--- src/rtl/ft245_pkg.sv ---
// rtl/ft245_pkg.sv - shared constants for the FT245 device-side model
package ft245_pkg;

  // Every FT245 strobe and flag is active-low.
  localparam logic STROBE_ON = 1'b0;

  // Bit positions inside err_flags.
  localparam int ERR_UNDERFLOW = 0;
  localparam int ERR_OVERFLOW  = 1;
  localparam int ERR_COLLIDE   = 2;
  localparam int ERR_BUSWR     = 3;
  localparam int ERR_W         = 4;

  localparam int TXE_MARGIN_DEFAULT = 1;

endpackage

--- src/rtl/ft245_device_sync_byte_fifo.sv ---
// rtl/ft245_device_sync_byte_fifo.sv - single-clock byte FIFO with occupancy count
module sync_byte_fifo #(
  parameter int AW = 4
) (
  input  logic          clk,
  input  logic          rst,
  input  logic [7:0]    wdata,
  input  logic          winc,
  input  logic          rinc,
  output logic [7:0]    rdata,
  output logic [AW:0]   count,
  output logic          full,
  output logic          empty
);

  localparam logic [AW:0] DEPTH = {1'b1, {AW{1'b0}}};

  logic [7:0]    mem_q [2**AW];
  logic [AW-1:0] wptr_q;
  logic [AW-1:0] rptr_q;
  logic [AW:0]   count_q;
  logic          do_push;
  logic          do_pop;

  assign empty = (count_q == '0);
  assign full  = (count_q == DEPTH);
  assign count = count_q;
  assign rdata = mem_q[rptr_q];

  // A pop on an empty FIFO is ignored; a push into a full FIFO is allowed
  // only when the same cycle pops, since that frees the slot.
  assign do_pop  = rinc & ~empty;
  assign do_push = winc & (~full | do_pop);

  // Pointer and occupancy bookkeeping.
  always_ff @(posedge clk) begin
    if (rst) begin
      wptr_q  <= '0;
      rptr_q  <= '0;
      count_q <= '0;
    end else begin
      if (do_push) wptr_q <= wptr_q + 1'b1;
      if (do_pop)  rptr_q <= rptr_q + 1'b1;
      count_q <= count_q + {{AW{1'b0}}, do_push} - {{AW{1'b0}}, do_pop};
    end
  end

  // Storage array; contents are meaningless after reset because pointers restart.
  always_ff @(posedge clk) begin
    if (!rst && do_push) mem_q[wptr_q] <= wdata;
  end

endmodule

--- src/rtl/ft245_device.sv ---
// rtl/ft245_device.sv - FTDI-side responder for the synchronous FT245 FIFO bus
module ft245_device
  import ft245_pkg::*;
#(
  parameter int DOWN_AW    = 4,
  parameter int UP_AW      = 4,
  parameter int TXE_MARGIN = TXE_MARGIN_DEFAULT
) (
  input  logic             ft_clkout,
  input  logic             rst,
  input  logic [7:0]       ft_bus_in,
  output logic [7:0]       ft_bus_out,
  output logic             ft_bus_oe,
  output logic             ft_rxf_n,
  output logic             ft_txe_n,
  input  logic             ft_rd_n,
  input  logic             ft_wr_n,
  input  logic             ft_oe_n,
  input  logic             ft_siwu_n,
  input  logic [7:0]       host_wdata,
  input  logic             host_wvalid,
  output logic             host_wready,
  output logic [7:0]       host_rdata,
  output logic             host_rvalid,
  input  logic             host_rready,
  output logic [ERR_W-1:0] err_flags,
  output logic             siwu_seen
);

  localparam logic [UP_AW:0] UP_DEPTH = {1'b1, {UP_AW{1'b0}}};
  localparam logic [UP_AW:0] TXE_LIM  = (UP_AW+1)'(TXE_MARGIN);

  logic [7:0]       down_rdata;
  logic [DOWN_AW:0] down_count;
  logic             down_full, down_empty;
  logic [UP_AW:0]   up_count;
  logic             up_full, up_empty;

  logic rd_act, wr_act, oe_act, collide;
  logic rd_req, wr_req;
  logic down_push, down_pop, up_push, up_pop;

  logic [DOWN_AW:0] down_cnt_d;
  logic [UP_AW:0]   up_cnt_d;
  logic [UP_AW:0]   up_free_d;

  logic [7:0]       bus_out_q, bus_out_d;
  logic             bus_oe_q;
  logic             rxf_n_q, txe_n_q;
  logic [ERR_W-1:0] err_q, err_d;
  logic             siwu_q;

  // Strobe decode. A write colliding with a read is always dropped, and a
  // write while the device may be driving the bus never lands either.
  assign rd_act  = (ft_rd_n == STROBE_ON);
  assign wr_act  = (ft_wr_n == STROBE_ON);
  assign oe_act  = (ft_oe_n == STROBE_ON);
  assign collide = rd_act & wr_act;
  assign rd_req  = oe_act & rd_act;
  assign wr_req  = wr_act & ~oe_act & ~collide;

  assign down_push = host_wvalid & host_wready;
  assign down_pop  = rd_req & ~down_empty;
  assign up_pop    = host_rvalid & host_rready;
  assign up_push   = wr_req & (~up_full | up_pop);

  assign host_wready = ~down_full;
  assign host_rvalid = ~up_empty;

  sync_byte_fifo #(.AW(DOWN_AW)) u_down (
    .clk   (ft_clkout),
    .rst   (rst),
    .wdata (host_wdata),
    .winc  (down_push),
    .rinc  (down_pop),
    .rdata (down_rdata),
    .count (down_count),
    .full  (down_full),
    .empty (down_empty)
  );

  sync_byte_fifo #(.AW(UP_AW)) u_up (
    .clk   (ft_clkout),
    .rst   (rst),
    .wdata (ft_bus_in),
    .winc  (up_push),
    .rinc  (up_pop),
    .rdata (host_rdata),
    .count (up_count),
    .full  (up_full),
    .empty (up_empty)
  );

  // Post-edge occupancy, error accumulation and captured read byte.
  always_comb begin
    down_cnt_d = down_count + {{DOWN_AW{1'b0}}, down_push} - {{DOWN_AW{1'b0}}, down_pop};
    up_cnt_d   = up_count + {{UP_AW{1'b0}}, up_push} - {{UP_AW{1'b0}}, up_pop};
    up_free_d  = UP_DEPTH - up_cnt_d;
    bus_out_d  = down_pop ? down_rdata : bus_out_q;
    err_d      = err_q;
    if (rd_req && down_empty)               err_d[ERR_UNDERFLOW] = 1'b1;
    if (wr_req && up_full && !up_pop)       err_d[ERR_OVERFLOW]  = 1'b1;
    if (collide)                            err_d[ERR_COLLIDE]   = 1'b1;
    if (wr_act && oe_act)                   err_d[ERR_BUSWR]     = 1'b1;
  end

  // Registered bus-side outputs and sticky status.
  always_ff @(posedge ft_clkout) begin
    if (rst) begin
      bus_out_q <= 8'h00;
      bus_oe_q  <= 1'b0;
      rxf_n_q   <= 1'b1;
      txe_n_q   <= 1'b1;
      err_q     <= '0;
      siwu_q    <= 1'b0;
    end else begin
      bus_out_q <= bus_out_d;
      bus_oe_q  <= oe_act;
      rxf_n_q   <= (down_cnt_d == '0);
      txe_n_q   <= (up_free_d < TXE_LIM);
      err_q     <= err_d;
      siwu_q    <= siwu_q | (ft_siwu_n == STROBE_ON);
    end
  end

  assign ft_bus_out = bus_out_q;
  assign ft_bus_oe  = bus_oe_q;
  assign ft_rxf_n   = rxf_n_q;
  assign ft_txe_n   = txe_n_q;
  assign err_flags  = err_q;
  assign siwu_seen  = siwu_q;

endmodule
--- config.mk ---
export PLATFORM = ihp-sg13g2
export DESIGN_NAME = ft245_device
export DESIGN_NICKNAME = d
export VERILOG_FILES = /design/src/rtl/ft245_pkg.sv /design/src/rtl/ft245_device_sync_byte_fifo.sv /design/src/rtl/ft245_device.sv
export SDC_FILE = /design/constraint.sdc
export NUM_CORES = 1
export LEC_CHECK = 0
export BUFFER_PORTS_ARGS = -buffer_cell sg13g2_buf_1
export CAP_MARGIN = 25
export CORE_MARGIN = 20
export CORE_UTILIZATION = 55
export CTS_CLUSTER_SIZE = 5
export DETAILED_ROUTE_END_ITERATION = 6
export GPL_TIMING_DRIVEN = 0
export PLACE_DENSITY = 0.72
export SETUP_SLACK_MARGIN = 0.05
export SLEW_MARGIN = 20
export SYNTH_ARGS = -nofsm -noshare
export SYNTH_HDL_FRONTEND = slang
export SYNTH_HIERARCHICAL = 1
export SYNTH_SLANG_ARGS = --single-unit
--- constraint.sdc ---
create_clock -name ft_clkout -period 5.2 [get_ports ft_clkout]
set_input_delay 0.52 -clock ft_clkout [delete_from_list [all_inputs] [get_ports ft_clkout]]
set_output_delay 0.52 -clock ft_clkout [all_outputs]
set_load 0.02 [all_outputs]
; Word-level counts from Yosys, hierarchy flattened
; Memory sizes are Yosys's and may differ from the RTL's. A register that Yosys moved wholly into a read port is not among the register bits.
; Index checks and enable logic that the tools add are counted.
; Widths: inputs -> output; s select.
[totals]
regBits = 34
output_inout_bits = 26
wordCells = 74
in_bits = 24
ramBits = 256
mem_count = 2
[memory_table]
columns = memory, depth, width, read_ports, rd_clocked_by_memory_dff, write_ports, line
row1 = u_down.mem_q, 16, 8, 1, 1, 1, ft245_device_sync_byte_fifo.sv:18  ; logic [7:0] mem_q [2**AW];
row2 = u_up.mem_q, 16, 8, 1, 1, 1, ft245_device_sync_byte_fifo.sv:18
[op_classes]
mux = 6
bitwise = 25
order_cmp = 1
addsub = 13
reduce_logical = 11
eq_ne = 2
[ops]
columns = cell, n
row1 = $add 5x1->5, 4
row2 = $sub 5x1->5, 4
row3 = $add 4x1->4 const B, 4
row4 = $logic_not 5->1, 3
row5 = $and 1x1->1, 12
row6 = $eq 5x5->1 const B, 2
row7 = $not 1->1, 9
row8 = $mux 4, 2
row9 = $logic_and 1x1->1, 6
row10 = $lt 5x1->1 const B, 1
row11 = $sub 5x5->5 const A, 1
row12 = $mux 1, 4
row13 = $or 1x1->1, 4
row14 = $logic_not 1->1, 2

; Longest topological paths before layout
; Gate-level depths: netlist of the first run.
[logic_depth]
word_depth = 9
mapped_depth = 13
ltp_nobuf = 10

; Cells and area by module
; The synthesis of the first run kept the hierarchy.
[by_module_without_submodules]
columns = mod, n_inst, seq_area_each_um2, cells_per_inst, area_each_um2
row1 = sync_byte_fifo (u_down), 1, 7103.4, 489, 12582.3
row2 = sync_byte_fifo (u_up), 1, 7103.4, 489, 12580.4
row3 = ft245_device, 1, 783.8, 88, 1424.3

; Worst setup path before layout of the first run
; Ideal clock, no wire load.
[synth_path]
path_kind = reg-to-reg
from = reg u_down.count_q[1] (netlist: u_down/count[1])
to = mem u_down.mem_q[15][4]
arrival_time_ns = 1.600
required_time_ns = 5.077
period_less_slack_ns = 1.723
setup_ns = 0.123
slack_ns = 3.477
path_stages_with_launch = 14
path_buffers = 4
path_cell_list = dfrbpq_1 nor4_2 buf_8 nand2_1 inv_1 nand2b_2 buf_4 inv_4 buf_8 nor2b_2 a21oi_1 nand2_1 buf_8 mux2_2
[synth_between]
elab_chain_len = 9
word_cells_on_any_way = 12
classes_between = eq/ne (1) / mux (2) / bitwise (7) / reduce/logical (2)
[synth_rtl]
columns = element, line
row1 = from (decl), ft245_device_sync_byte_fifo.sv:21  ; logic [AW:0] count_q;
row2 = from (signal assigned), ft245_device_sync_byte_fifo.sv:44  ; count_q <= count_q + {{AW{1'b0}}, do_push} - {{AW{1'b0}}, do_pop};
row3 = $logic_not 5->1, ft245_device_sync_byte_fifo.sv:25  ; assign empty = (count_q == '0);
row4 = named net down_empty, ft245_device.sv:35  ; logic down_full, down_empty;
row5 = $not 1->1, ft245_device.sv:63  ; assign down_pop = rd_req & ~down_empty;
row6 = $and 1x1->1, ft245_device.sv:63
row7 = named net down_pop, ft245_device.sv:41  ; logic down_push, down_pop, up_push, up_pop;
row8 = $and 1x1->1, ft245_device_sync_byte_fifo.sv:32  ; assign do_pop = rinc & ~empty;
row9 = $or 1x1->1, ft245_device_sync_byte_fifo.sv:33  ; assign do_push = winc & (~full | do_pop);
row10 = $and 1x1->1, ft245_device_sync_byte_fifo.sv:33
row11 = $logic_and 1x1->1, ft245_device_sync_byte_fifo.sv:50  ; if (!rst && do_push) mem_q[wptr_q] <= wdata;
row12 = $mux 1, ft245_device_sync_byte_fifo.sv:50
row13 = $mux 1 (not written as such), ft245_device_sync_byte_fifo.sv:50
row14 = to (decl), ft245_device_sync_byte_fifo.sv:18
; The timed path passes the listed nets, and every way through them passes these cells.

; Final worst setup path of the first run
[layout_path]
from = reg u_down.count_q[1] (netlist: u_down/count[1])
to = mem u_down.mem_q[3][7]
; Same word-level chain as after synthesis.

==> summary.md, run 1 <==
| Metric | Value |
|---|---|
| Smallest setup slack after layout | `2580 ps` |
| R2R Setup Slk | `2580 ps` |
| Largest fanout on the critical path | `8` |
| Sequential cell area fraction in the yosys report | `0.564` |
| Residual DRC | `0` |
| Initial detailed-routing violation count | `365` |
| Failing checks | `max-fanout violations` |
| Count of final max-slew check failures | `0` |
| Required time of the critical path | `5460 ps` |
| Clock share of power | `0.447` |
| Kind of capture point of the worst setup path | `flip-flop` |
| Initial Util | `0.563` |
| Post-Syn Area | `0.0266 mm²` |
| Count of nets left with antenna violations after detail routing | `0` |
| Fraction of final layout cells with drive strength greater than 1 | `0.114` |
| Total global routing track utilization | `0.0870` |
| CTS H-tree depth | `4` |
| Sw frac | `0.158` |
| Worst slew margin | `0.776` |
| Routability congestion estimate | `0.481` |
| Number of sinks handled by clock tree synthesis | `306` |
| Most frequent cell after synthesis | `dfrbpq_1` |
| Worst-Skew Late Latency | `380 ps` |
| Power dissipated by switching net loads | `1.10 mW` |
| Area used by sequential logic in the layout | `0.0150 mm²` |
| Proportion of power drawn by combinational gates | `0.055` |
| Standard cell core area | `0.0473 mm²` |
| Leak pwr | `1160 nW` |
| Leading post-synthesis cells by cell area | `dfrbpq_1 (56%), mux2_1 (18%), mux4_1 (9.2%)` |
| Number of well taps | `0` |
| Utilization after layout | `0.699` |
| Floorplan die height | `260 µm` |
| Status | `complete, but fails checks` |
| Worst Setup Start Kind | `flip-flop` |
| Yosys top cell area share | `0.564` |
| Post-CTS Hold Fix Bufs | `0` |
| Compound-gate portion of the synthesized area | `0.0318` |
| Launch point of the worst reg-to-reg path | `u_down/count[1]$_SDFF_PP0_` |
| Area of placed instances | `0.0293 mm²` |
| Layout Cell Area excl Fill | `0.0330 mm²` |
| Power per Cell Area | `211 mW/mm²` |
| Number of vias per cell after detailed routing | `5.82` |
| Number of buffers created by CTS | `79` |
| Least-Margin Pin Slew | `561 ps` |
| Worst setup startpoint | `u_down/count[1]$_SDFF_PP0_` |
| Register bit count reported by yosys | `306` |
| FMAX | `0.382 GHz` |
| Pre-antenna DRT Iters | `4` |
| Buffers on Ports | `33` |
| Final total power | `6.97 mW` |
| Remaining global-route overflow | `0` |
| Final number of hold-violating endpoints | `0` |
| Cell variety after synth | `38` |
| RSZ-0062 raised after global routing | `false` |
| Xor and xnor area share after synthesis | `0.00710` |
| Routed wire length | `44.1 mm` |
| Top cells by instance count after synthesis | `dfrbpq_1 (306), mux2_1 (258), nand2_1 (75)` |
| Cell depth of the worst hold path | `2` |
| Share of cell area taken by muxes after synthesis | `0.275` |
| Critical path start-end classification | `reg2reg` |
| Mean instance size in the synthesized netlist | `24.9 µm²` |
| Main flop type after synthesis | `dfrbpq_1` |
| Layout area overhead | `24.2%` |
| Wire length per cell after detailed routing | `28.9 µm` |
| Initial antenna violation count | `0` |
| Post-CTS resize count | `0` |
| # nets final | `1550` |
| Area of combinational cells with multiple inputs | `0.0101 mm²` |
| Worst Skew | `6.25 ps` |
| Die Footprint | `0.0675 mm²` |
| R2R Path End | `u_down/mem_q[3][7]$_DFFE_PP_` |
| Total Neg Setup Slack | `0 ps` |
| Post-CTS Setup Bufs | `0` |
| Detailed placement HPWL | `32.2 mm` |
| Worst-case vdd ir drop | `2.26 mV` |
| Final setup fails | `0` |
| Signal arrival time at the worst endpoint | `2880 ps` |
| Launch point of the worst hold path | `err_flags[0]$_SDFFE_PP0P_` |
| Cell Int Power | `5.87 mW` |
| Cell count after synthesis | `1066` |
| Total of max-cap violations | `0` |
| Proportion of power drawn by flip-flops and latches | `0.498` |
| Library cell used as clock root buffer | `buf_8` |
| Max-fanout violation count | `1` |
| Type of the most critical hold path | `reg2reg` |
| Number of cell rows | `57` |
| Main combinational cell family by area after synthesis | `multiplexers` |
| Number of antenna diodes | `0` |
| YS warnings | `5` |
| Detailed-route via count | `8898` |
| Clock transition at the registers of the reported paths | `20 ps` |
| Die Span X | `260 µm` |
| Fin crit share | `0.503` |
| End of the worst hold path | `err_flags[0]$_SDFFE_PP0P_` |
| Pre-CTS worst setup slack | `2550 ps` |
| Maximum root-to-sink buffer count | `3` |
| Global-route wire length before repair | `69.0 mm` |
| Filler Cells Inserted | `1938` |
| Number of I/O pins | `50` |
| Pin count of the biggest net entering global routing | `17` |
| TritonCTS clock tree | `built` |
| Largest area contributor in the netlist | `dfrbpq_1` |
| Basic-gate share of the synthesized area counting and, or, nand and nor cells | `0.0667` |
| Vias in the first global route | `9663` |
| Depth of the worst register-to-register path | `16` |
| Clock period minus final worst setup slack | `2620 ps` |
-- per-stage QoR --
step / cells / hold WS [ps]
2_1_floorplan: 1369 / 288
3_3_place_gp: 1402 / 271
3_5_place_dp: 1445 / 278
4_1_cts: 1528 / 255
5_1_grt: 1528 / 261
6_report: 1528 / 277
-- registers in the layout, indices dropped and copies added, names as in the netlist, 4 cells and up, named ones only --
| signal | count |
|---|---|
| u_up/wptr_q | 4 |
| u_down/wptr_q | 4 |
| u_up/count | 5 |
| u_down/rptr_q | 4 |
| u_down/count | 5 |
| ft_bus_out | 8 |
| u_down/mem_q | 128 |
| u_up/mem_q | 128 |
| err_flags | 4 |
| u_up/rptr_q | 4 |
-- how the worst max path moves through the flow --
stage	slack, ps	cells past startpoint	endpoint
after floorplan	3480	13	u_down/mem_q[15][4]$_DFFE_PP_
after global placement	3130	13	u_down/mem_q[3][5]$_DFFE_PP_
after detailed placement	2550	16	u_down/mem_q[15][4]$_DFFE_PP_
after CTS	2540	16	u_down/mem_q[3][7]$_DFFE_PP_
after global routing	2320	16	u_down/mem_q[3][7]$_DFFE_PP_
final	2580	16	u_down/mem_q[3][7]$_DFFE_PP_
-- placed cells by master (no fill, tap or decap) --
cell	netlist	routed
nor2b_1	13	13
xnor2_1	13	13
nand4_1	3	3
o21ai_1	8	8
buf_2	11	11
nor3_2	9	9
buf_4	21	21
nor2_2	1	1
mux4_1	64	64
a22oi_1	32	32
or3_1	2	2
buf_1	48	124
nor2b_2	3	3
nor4_2	2	2
nor4_1	7	7
dfrbpq_1	306	306
nand3_1	6	6
buf_16	0	80
a21o_1	4	4
inv_1	26	27
mux2_1	258	258
nor3_1	3	3
inv_4	1	1
or2_1	4	4
and2_1	6	6
nand2b_2	3	3
and4_1	1	1
or2_2	2	2
or4_1	3	3
nand3b_1	3	3
a21oi_2	4	4
nand2_2	2	2
nor2_1	45	45
a21oi_1	35	35
mux2_2	10	10
nand2b_1	6	6
nand2_1	75	75
buf_8	23	25
tiehi	3	306
-- layer usage --
metal   track usage  routed length, µm  share of wire  vias to the layer above
Metal5            0                  0              0                        -
Metal4            0                852          0.019                        0
Metal3        0.126              17300           0.39                       93
Metal2        0.234              26000           0.59                     4066
Metal1            -                  -              -                     4739
-- power groups by stage --
stage	logic [mW]	clock network [mW]	registers, mW
3_5_place_dp	0.378	0	3.50
6_report	0.382	3.12	3.48
3_3_place_gp	0.360	0	3.49
2_1_floorplan	0.283	0	3.48
5_1_grt	0.420	3.23	3.49
4_1_cts	0.383	3.14	3.48
-- critical path, cell delays in order (launching register included) --
cell and delay [ps]:
dfrbpq_1 240, nor4_2 260, buf_8 140, buf_1 180
nand2_1 190, inv_1 70, nand2b_2 90, buf_4 90
buf_1 180, inv_4 60, buf_8 70, buf_1 140
nor2b_2 160, a21oi_1 230, nand2_1 100, buf_8 110
mux2_2 180
-- cell type report --
| cell class | count | share of cell area |
|---|---|---|
| Multi-Input combinational cell | 627 | 0.307 |
| Inverter | 27 | 0.00462 |
| Clock inverter | 1 | 0.000165 |
| Clock buffer | 82 | 0.111 |
| Sequential cell | 306 | 0.454 |
| Timing Repair Buffer | 76 | 0.0167 |
| Tie cell | 306 | 0.0673 |
| Buffer | 103 | 0.0392 |
-- kinds of logic after synthesis --
family / Yosys count
AO/OA/AOI/OAI: 83
XOR/XNOR: 13
buffers and inverters: 130
flip-flops: 306
multiplexers: 332
other: 3
AND/OR/NAND/NOR: 199
No activity file was read; power rests on OpenSTA's default activity.
==> run 2: changes to the inputs <==
Clock period 5.2 ns to 2.41 ns, I/O delays scaled along.
==> run 2 against run 1 <==
Effect of this change:
- the flow still finishes with violations (max-fanout violations)
- global-route usage is essentially flat
- worst hold slack worse by 230 ps
- sequential share of layout area is 0.10 points lower
- first-iteration DRC count rose by 11%
- combinational power up 120%
- clock skew about the same
- worst setup slack worse by 2400 ps
- register-to-register slack worse by 2300 ps
- clock power is 120% higher
- die area did not move
- critical path depth is 9 lower
- via count about the same
- critical path type is now reg2out
- highest routed layer unchanged
==> summary.md, run 2 (same netlist as run 1, synthesis figures left out) <==
| Metric | Value |
|---|---|
| Status | `complete, but fails checks` |
| Failing checks | `max-fanout violations` |
| Metal4 routed WL | `574 µm` |
| Required time of the critical path | `2170 ps` |
| Buffers on Ports | `33` |
| Clock transition at the registers of the reported paths | `20 ps` |
| Pre-CTS worst setup slack | `-244 ps` |
| Residual DRC | `0` |
| Total of max-cap violations | `0` |
| Clock period minus final worst setup slack | `2190 ps` |
| Power per Cell Area | `455 mW/mm²` |
| Worst slew margin | `0.782` |
| Power dissipated by switching net loads | `2.39 mW` |
| Clock share of power | `0.447` |
| Max-fanout violation count | `1` |
| Signal arrival time at the worst endpoint | `1950 ps` |
| Worst Setup Start Kind | `flip-flop` |
| Floorplan die height | `260 µm` |
| Number of antenna diodes | `0` |
| Number of I/O pins | `50` |
| Proportion of power drawn by flip-flops and latches | `0.498` |
| Final number of hold-violating endpoints | `0` |
| Final hold slack | `42.7 ps` |
| Detailed placement HPWL | `32.2 mm` |
| Worst Skew | `6.66 ps` |
| Library cell used as clock root buffer | `buf_8` |
| Smallest setup slack after layout | `223 ps` |
| Final setup fails | `0` |
| Fin crit share | `0.907` |
| Die Span X | `260 µm` |
| CTS H-tree depth | `4` |
| Most common cell after layout, fill and taps aside | `tiehi` |
| Least-Margin Pin Slew | `546 ps` |
| Number of cell rows | `57` |
| Final total power | `15.1 mW` |
| Number of sinks handled by clock tree synthesis | `306` |
| Pin count of the biggest net entering global routing | `17` |
| Type of the most critical hold path | `in2reg` |
| Remaining global-route overflow | `0` |
| RSZ-0062 raised after global routing | `false` |
| Sw frac | `0.158` |
| Maximum root-to-sink buffer count | `3` |
| Proportion of power drawn by combinational gates | `0.055` |
| Die Footprint | `0.0675 mm²` |
| Worst-Skew Late Latency | `380 ps` |
| Worst-case vdd ir drop | `6.10 mV` |
| # nets final | `1555` |
| TritonCTS clock tree | `built` |
| Routability congestion estimate | `0.481` |
| Non-filler instance count after layout | `1533` |
| Metal3 routed wirelength | `17.4 mm` |
| Pre-antenna DRT Iters | `4` |
| Standard cell core area | `0.0473 mm²` |
| Largest fanout on the critical path | `8` |
| Count of final max-slew check failures | `0` |
| Kind of capture point of the worst setup path | `output pin` |
| Number of well taps | `0` |
| Cell Int Power | `12.7 mW` |
| Routed wire length | `44.3 mm` |
| Total global routing track utilization | `0.0871` |
| Metal2 wire length | `26.4 mm` |
| Detailed-route via count | `8906` |
| FMAX | `0.457 GHz` |
| Critical path start-end classification | `reg2out` |
| Number of buffers created by CTS | `79` |
| Global-route wire length before repair | `69.1 mm` |
| Top library cells by usage in the layout, fill and taps aside | `tiehi (306), dfrbpq_1 (304), mux2_1 (258)` |
| Total Neg Setup Slack | `0 ps` |
| Leak pwr | `1160 nW` |
| Placed instance count | `1445` |
| Number of vias per cell after detailed routing | `5.81` |
| Initial antenna violation count | `0` |
| Wire length per cell after detailed routing | `28.9 µm` |
| Fraction of final layout cells with drive strength greater than 1 | `0.121` |
| Count of nets left with antenna violations after detail routing | `0` |
| Initial detailed-routing violation count | `405` |
| Layout area overhead | `24.5%` |
| Vias in the first global route | `9677` |
| Initial Util | `0.563` |
[run 2: cell count changes in the layout (fill, tap and decap cells not counted), sizes merged]
| cell | change |
|---|---|
| buf | +4 |
| dlygate4sd3 | +1 |
[run 2: cell type report]
class | count | area, µm²
Multi-Input combinational cell | 627 | 10100
Buffer | 103 | 1300
Clock buffer | 82 | 3680
Inverter | 27 | 152
Clock inverter | 1 | 5.44
Tie cell | 306 | 2220
Timing Repair Buffer | 81 | 611
Fill cell | 1932 | 14200
Sequential cell | 306 | 15000
[run 2: routing by layer]
layer   up-vias  share of wire  GRT usage
Metal3       73           0.39      0.126
Metal5        -              0          0
Metal4        0          0.013          0
Metal2     4083           0.59      0.234
Metal1     4750              -          -
[run 2: power groups by stage]
stage          sequential, mW  clock, mW  combinational, mW
3_5_place_dp             7.54          0              0.816
4_1_cts                  7.50       6.77              0.834
5_1_grt                  7.53       6.98              0.917
3_3_place_gp             7.54          0              0.776
2_1_floorplan            7.51          0              0.610
6_report                 7.50       6.72              0.833
[run 2: path summary, 6_finish.rpt]
check,from,endpoint,slack (ps),cells past startpoint
hold / removal,ft_oe_n,ft_bus_oe$_SDFF_PP0_,40,2
hold reg to reg,err_flags[0]$_SDFFE_PP0P_,err_flags[0]$_SDFFE_PP0P_,280,2
setup reg to reg,u_up/count[2]$_SDFF_PP0_,u_up/mem_q[4][7]$_DFFE_PP_,250,16
setup / recovery,flip-flop,host_rdata[7],220,7
[run 2: critical path: stages (launching register included)]
cell      delay [ps]
dfrbpq_1         170
buf_2            120
buf_2            150
buf_1            370
mux4_1           350
a22oi_1          170
nand2_1          100
buf_1            130
[run 2: repair_timing]
item	in CTS	in global routing
endpoints found under the hold margin	1	0
cloned	0	0
gates resized for setup	5	7
setup buffers	2	3
pin swaps	1	3
hold buffers	1	0
setup endpoints to repair	260	259
[run 2: metrics by stage]
stage | utilization | cell area, µm²
6_report | 0.700 | 33100
5_1_grt | 0.700 | 33100
4_1_cts | 0.700 | 33100
3_5_place_dp | 0.621 | 29300
3_3_place_gp | 0.614 | 29000
2_1_floorplan | - | 28800
==> run 3: changes to the inputs <==
Settings changed: BUFFER_PORTS_ARGS -buffer_cell sg13g2_buf_1 to -buffer_cell sg13g2_buf_2, HOLD_SLACK_MARGIN set to 0.08.
==> run 3 against run 2 <==
Effect of this change:
- the run still ends with max-fanout violations unresolved
- die area did not move
- total power barely moved
- global-route usage fell by 0.10 points
- count of clock-buffer cells in the layout did not move
- first-iteration DRC count fell by 0.25%
- largest power group unchanged
==> summary.md, run 3 (same netlist as run 1, synthesis figures left out) <==
| Metric | Value |
|---|---|
| Status | `complete, but fails checks` |
| Failing checks | `max-fanout violations` |
| Pre-antenna DRT Iters | `4` |
| Count of final max-slew check failures | `0` |
| End of the worst hold path | `u_up/mem_q[3][7]$_DFFE_PP_` |
| Filler Cells Inserted | `1947` |
| Least-Margin Pin Slew | `556 ps` |
| Vias in the first global route | `9611` |
| Number of I/O pins | `50` |
| Layout Cell Area excl Fill | `0.0332 mm²` |
| Routability congestion estimate | `0.481` |
| Metal2 wire length | `25.0 mm` |
| Number of cell rows | `57` |
| Largest fanout on the critical path | `8` |
| Leak pwr | `1150 nW` |
| # nets final | `1559` |
| Global-route wire length before repair | `68.1 mm` |
| Area of placed instances | `0.0294 mm²` |
| Remaining global-route overflow | `0` |
| Depth of the worst register-to-register path | `16` |
| Final setup fails | `0` |
| Initial antenna violation count | `0` |
| Final number of hold-violating endpoints | `0` |
| Routed wire length | `43.9 mm` |
| Buffers on Ports | `33` |
| Launch point of the worst reg-to-reg path | `u_up/count[3]$_SDFF_PP0_` |
| Type of the most critical hold path | `in2reg` |
| Wire length per cell after detailed routing | `28.5 µm` |
| Fraction of final layout cells with drive strength greater than 1 | `0.142` |
| Worst slew margin | `0.778` |
| Critical path start-end classification | `reg2out` |
| Final total power | `15.1 mW` |
| R2R Path End | `u_up/mem_q[4][3]$_DFFE_PP_` |
| Kind of cell adding the most delay to the critical path | `buffers and inverters` |
| Most Frequent Cell on Critical Path | `buf_2` |
| Worst Skew | `5.82 ps` |
| TritonCTS clock tree | `built` |
| Power per Cell Area | `453 mW/mm²` |
| Clock transition at the registers of the reported paths | `20 ps` |
| Number of vias per cell after detailed routing | `5.78` |
| Count of nets left with antenna violations after detail routing | `0` |
| Launch point of the worst hold path | `ft_bus_in[7]` |
| Number of well taps | `0` |
| Worst-Skew Late Latency | `390 ps` |
| Clock period minus final worst setup slack | `2190 ps` |
| Total of max-cap violations | `0` |
| Kind of capture point of the worst setup path | `output pin` |
| Worst-case vdd ir drop | `6.29 mV` |
| Library cell used as clock root buffer | `buf_8` |
| Detailed-route via count | `8883` |
| Die Span X | `260 µm` |
| Standard cell core area | `0.0473 mm²` |
| Detailed placement HPWL | `31.9 mm` |
| Floorplan die height | `260 µm` |
| Layout area overhead | `24.9%` |
| Number of sinks handled by clock tree synthesis | `306` |
| Pin count of the biggest net entering global routing | `17` |
| Total global routing track utilization | `0.0861` |
| Initial detailed-routing violation count | `404` |
| Maximum root-to-sink buffer count | `3` |
| Residual DRC | `0` |
| Cell depth of the worst hold path | `2` |
| Fin crit share | `0.908` |
| Max-fanout violation count | `1` |
| Slowest cell delay on critical path | `360 ps` |
| Required time of the critical path | `2170 ps` |
| Number of buffers created by CTS | `79` |
| Buf+Inv Stages, Crit Path | `4` |
| Worst Setup Start Kind | `flip-flop` |
| Master of the slowest instance on the critical path | `buf_1` |
| Signal arrival time at the worst endpoint | `1950 ps` |
| R2R Setup Slk | `290 ps` |
| Top library cells by usage in the layout, fill and taps aside | `tiehi (306), dfrbpq_1 (303), mux2_1 (258)` |
| Initial Util | `0.563` |
| Number of antenna diodes | `0` |
| Metal3 routed wirelength | `17.4 mm` |
| Most common cell after layout, fill and taps aside | `tiehi` |
| RSZ-0062 raised after global routing | `false` |
| Cells traversed along the worst timing path | `buf_2 -> buf_2 -> buf_1 -> mux4_1 -> a22oi_1 -> nand2_1 -> buf_2` |
| FMAX | `0.457 GHz` |
| CTS H-tree depth | `4` |
| Die Footprint | `0.0675 mm²` |
| Metal4 routed WL | `1.42 mm` |
-- run 3: what timing repair did --
item                       in CTS  in global routing
gates cloned                    0                  0
hold endpoints to repair        4                  0
setup endpoints to repair     250                265
hold buffers                    4                  0
gates resized for setup         5                  7
setup buffers                   1                  5
pin swaps                       2                  2
-- run 3: worst max path at each step --
stage | to | slack (ps) | cells past startpoint
after floorplan | u_down/mem_q[15][4]$_DFFE_PP_ | 690 | 13
after global placement | u_down/mem_q[3][5]$_DFFE_PP_ | 350 | 13
after detailed placement | u_down/mem_q[15][4]$_DFFE_PP_ | -230 | 16
after CTS | u_down/mem_q[15][4]$_DFFE_PP_ | 50 | 16
after global routing | host_rdata[7] | 60 | 7
final | host_rdata[7] | 220 | 7
-- run 3: where the power goes --
| group | total, mW | switching [mW] | internal (mW) |
|---|---|---|---|
| registers | 7.50 | 0.126 | 7.37 |
| logic | 0.847 | 0.399 | 0.448 |
| clock network | 6.72 | 1.85 | 4.87 |
| total | 15.1 | 2.38 | 12.7 |
-- run 3: layout make-up --
class	instances	area, µm²	share of cell area
sequential	306	15000	0.451
multi-input combinational	627	10100	0.305
clock buffer	82	3680	0.111
tie	306	2220	0.0669
buffer	103	1300	0.0390
timing repair buffer	85	728	0.0219
inverter	27	152	0.00459
clock inverter	1	5.44	0.000164
-- run 3: worst register-to-register path, stage by stage, from the launching register on --
cell,delay [ps]
dfrbpq_1,230
nor4_2,100
buf_8,90
buf_2,130
nand2_2,80
inv_1,60
nor2b_2,90
buf_4,140
inv_1,40
a21oi_1,90
buf_4,130
buf_2,130
nand2b_2,130
nor3_2,170
and2_1,150
buf_8,100
mux2_1,160
-- run 3: metal layers --
metal / part of all wire / vias to the layer above / GRT usage
Metal5: 0 / - / 0
Metal4: 0.032 / 0 / 0.00217
Metal3: 0.40 / 146 / 0.125
Metal2: 0.57 / 3974 / 0.229
Metal1: - / 4763 / -
-- run 3: through the flow --
| step | setup TNS (ps) | utilization | cells | hold WS, ps | worst slack, ps |
|---|---|---|---|---|---|
| 2_1_floorplan | 0 | - | 1369 | 288 | 687 |
| 3_3_place_gp | 0 | 0.615 | 1402 | 273 | 349 |
| 3_5_place_dp | -13530 | 0.622 | 1445 | 277 | -225 |
| 4_1_cts | 0 | 0.702 | 1533 | 85.3 | 51.2 |
| 5_1_grt | 0 | 0.703 | 1537 | 87.0 | 62.2 |
| 6_report | 0 | 0.703 | 1537 | 125 | 223 |
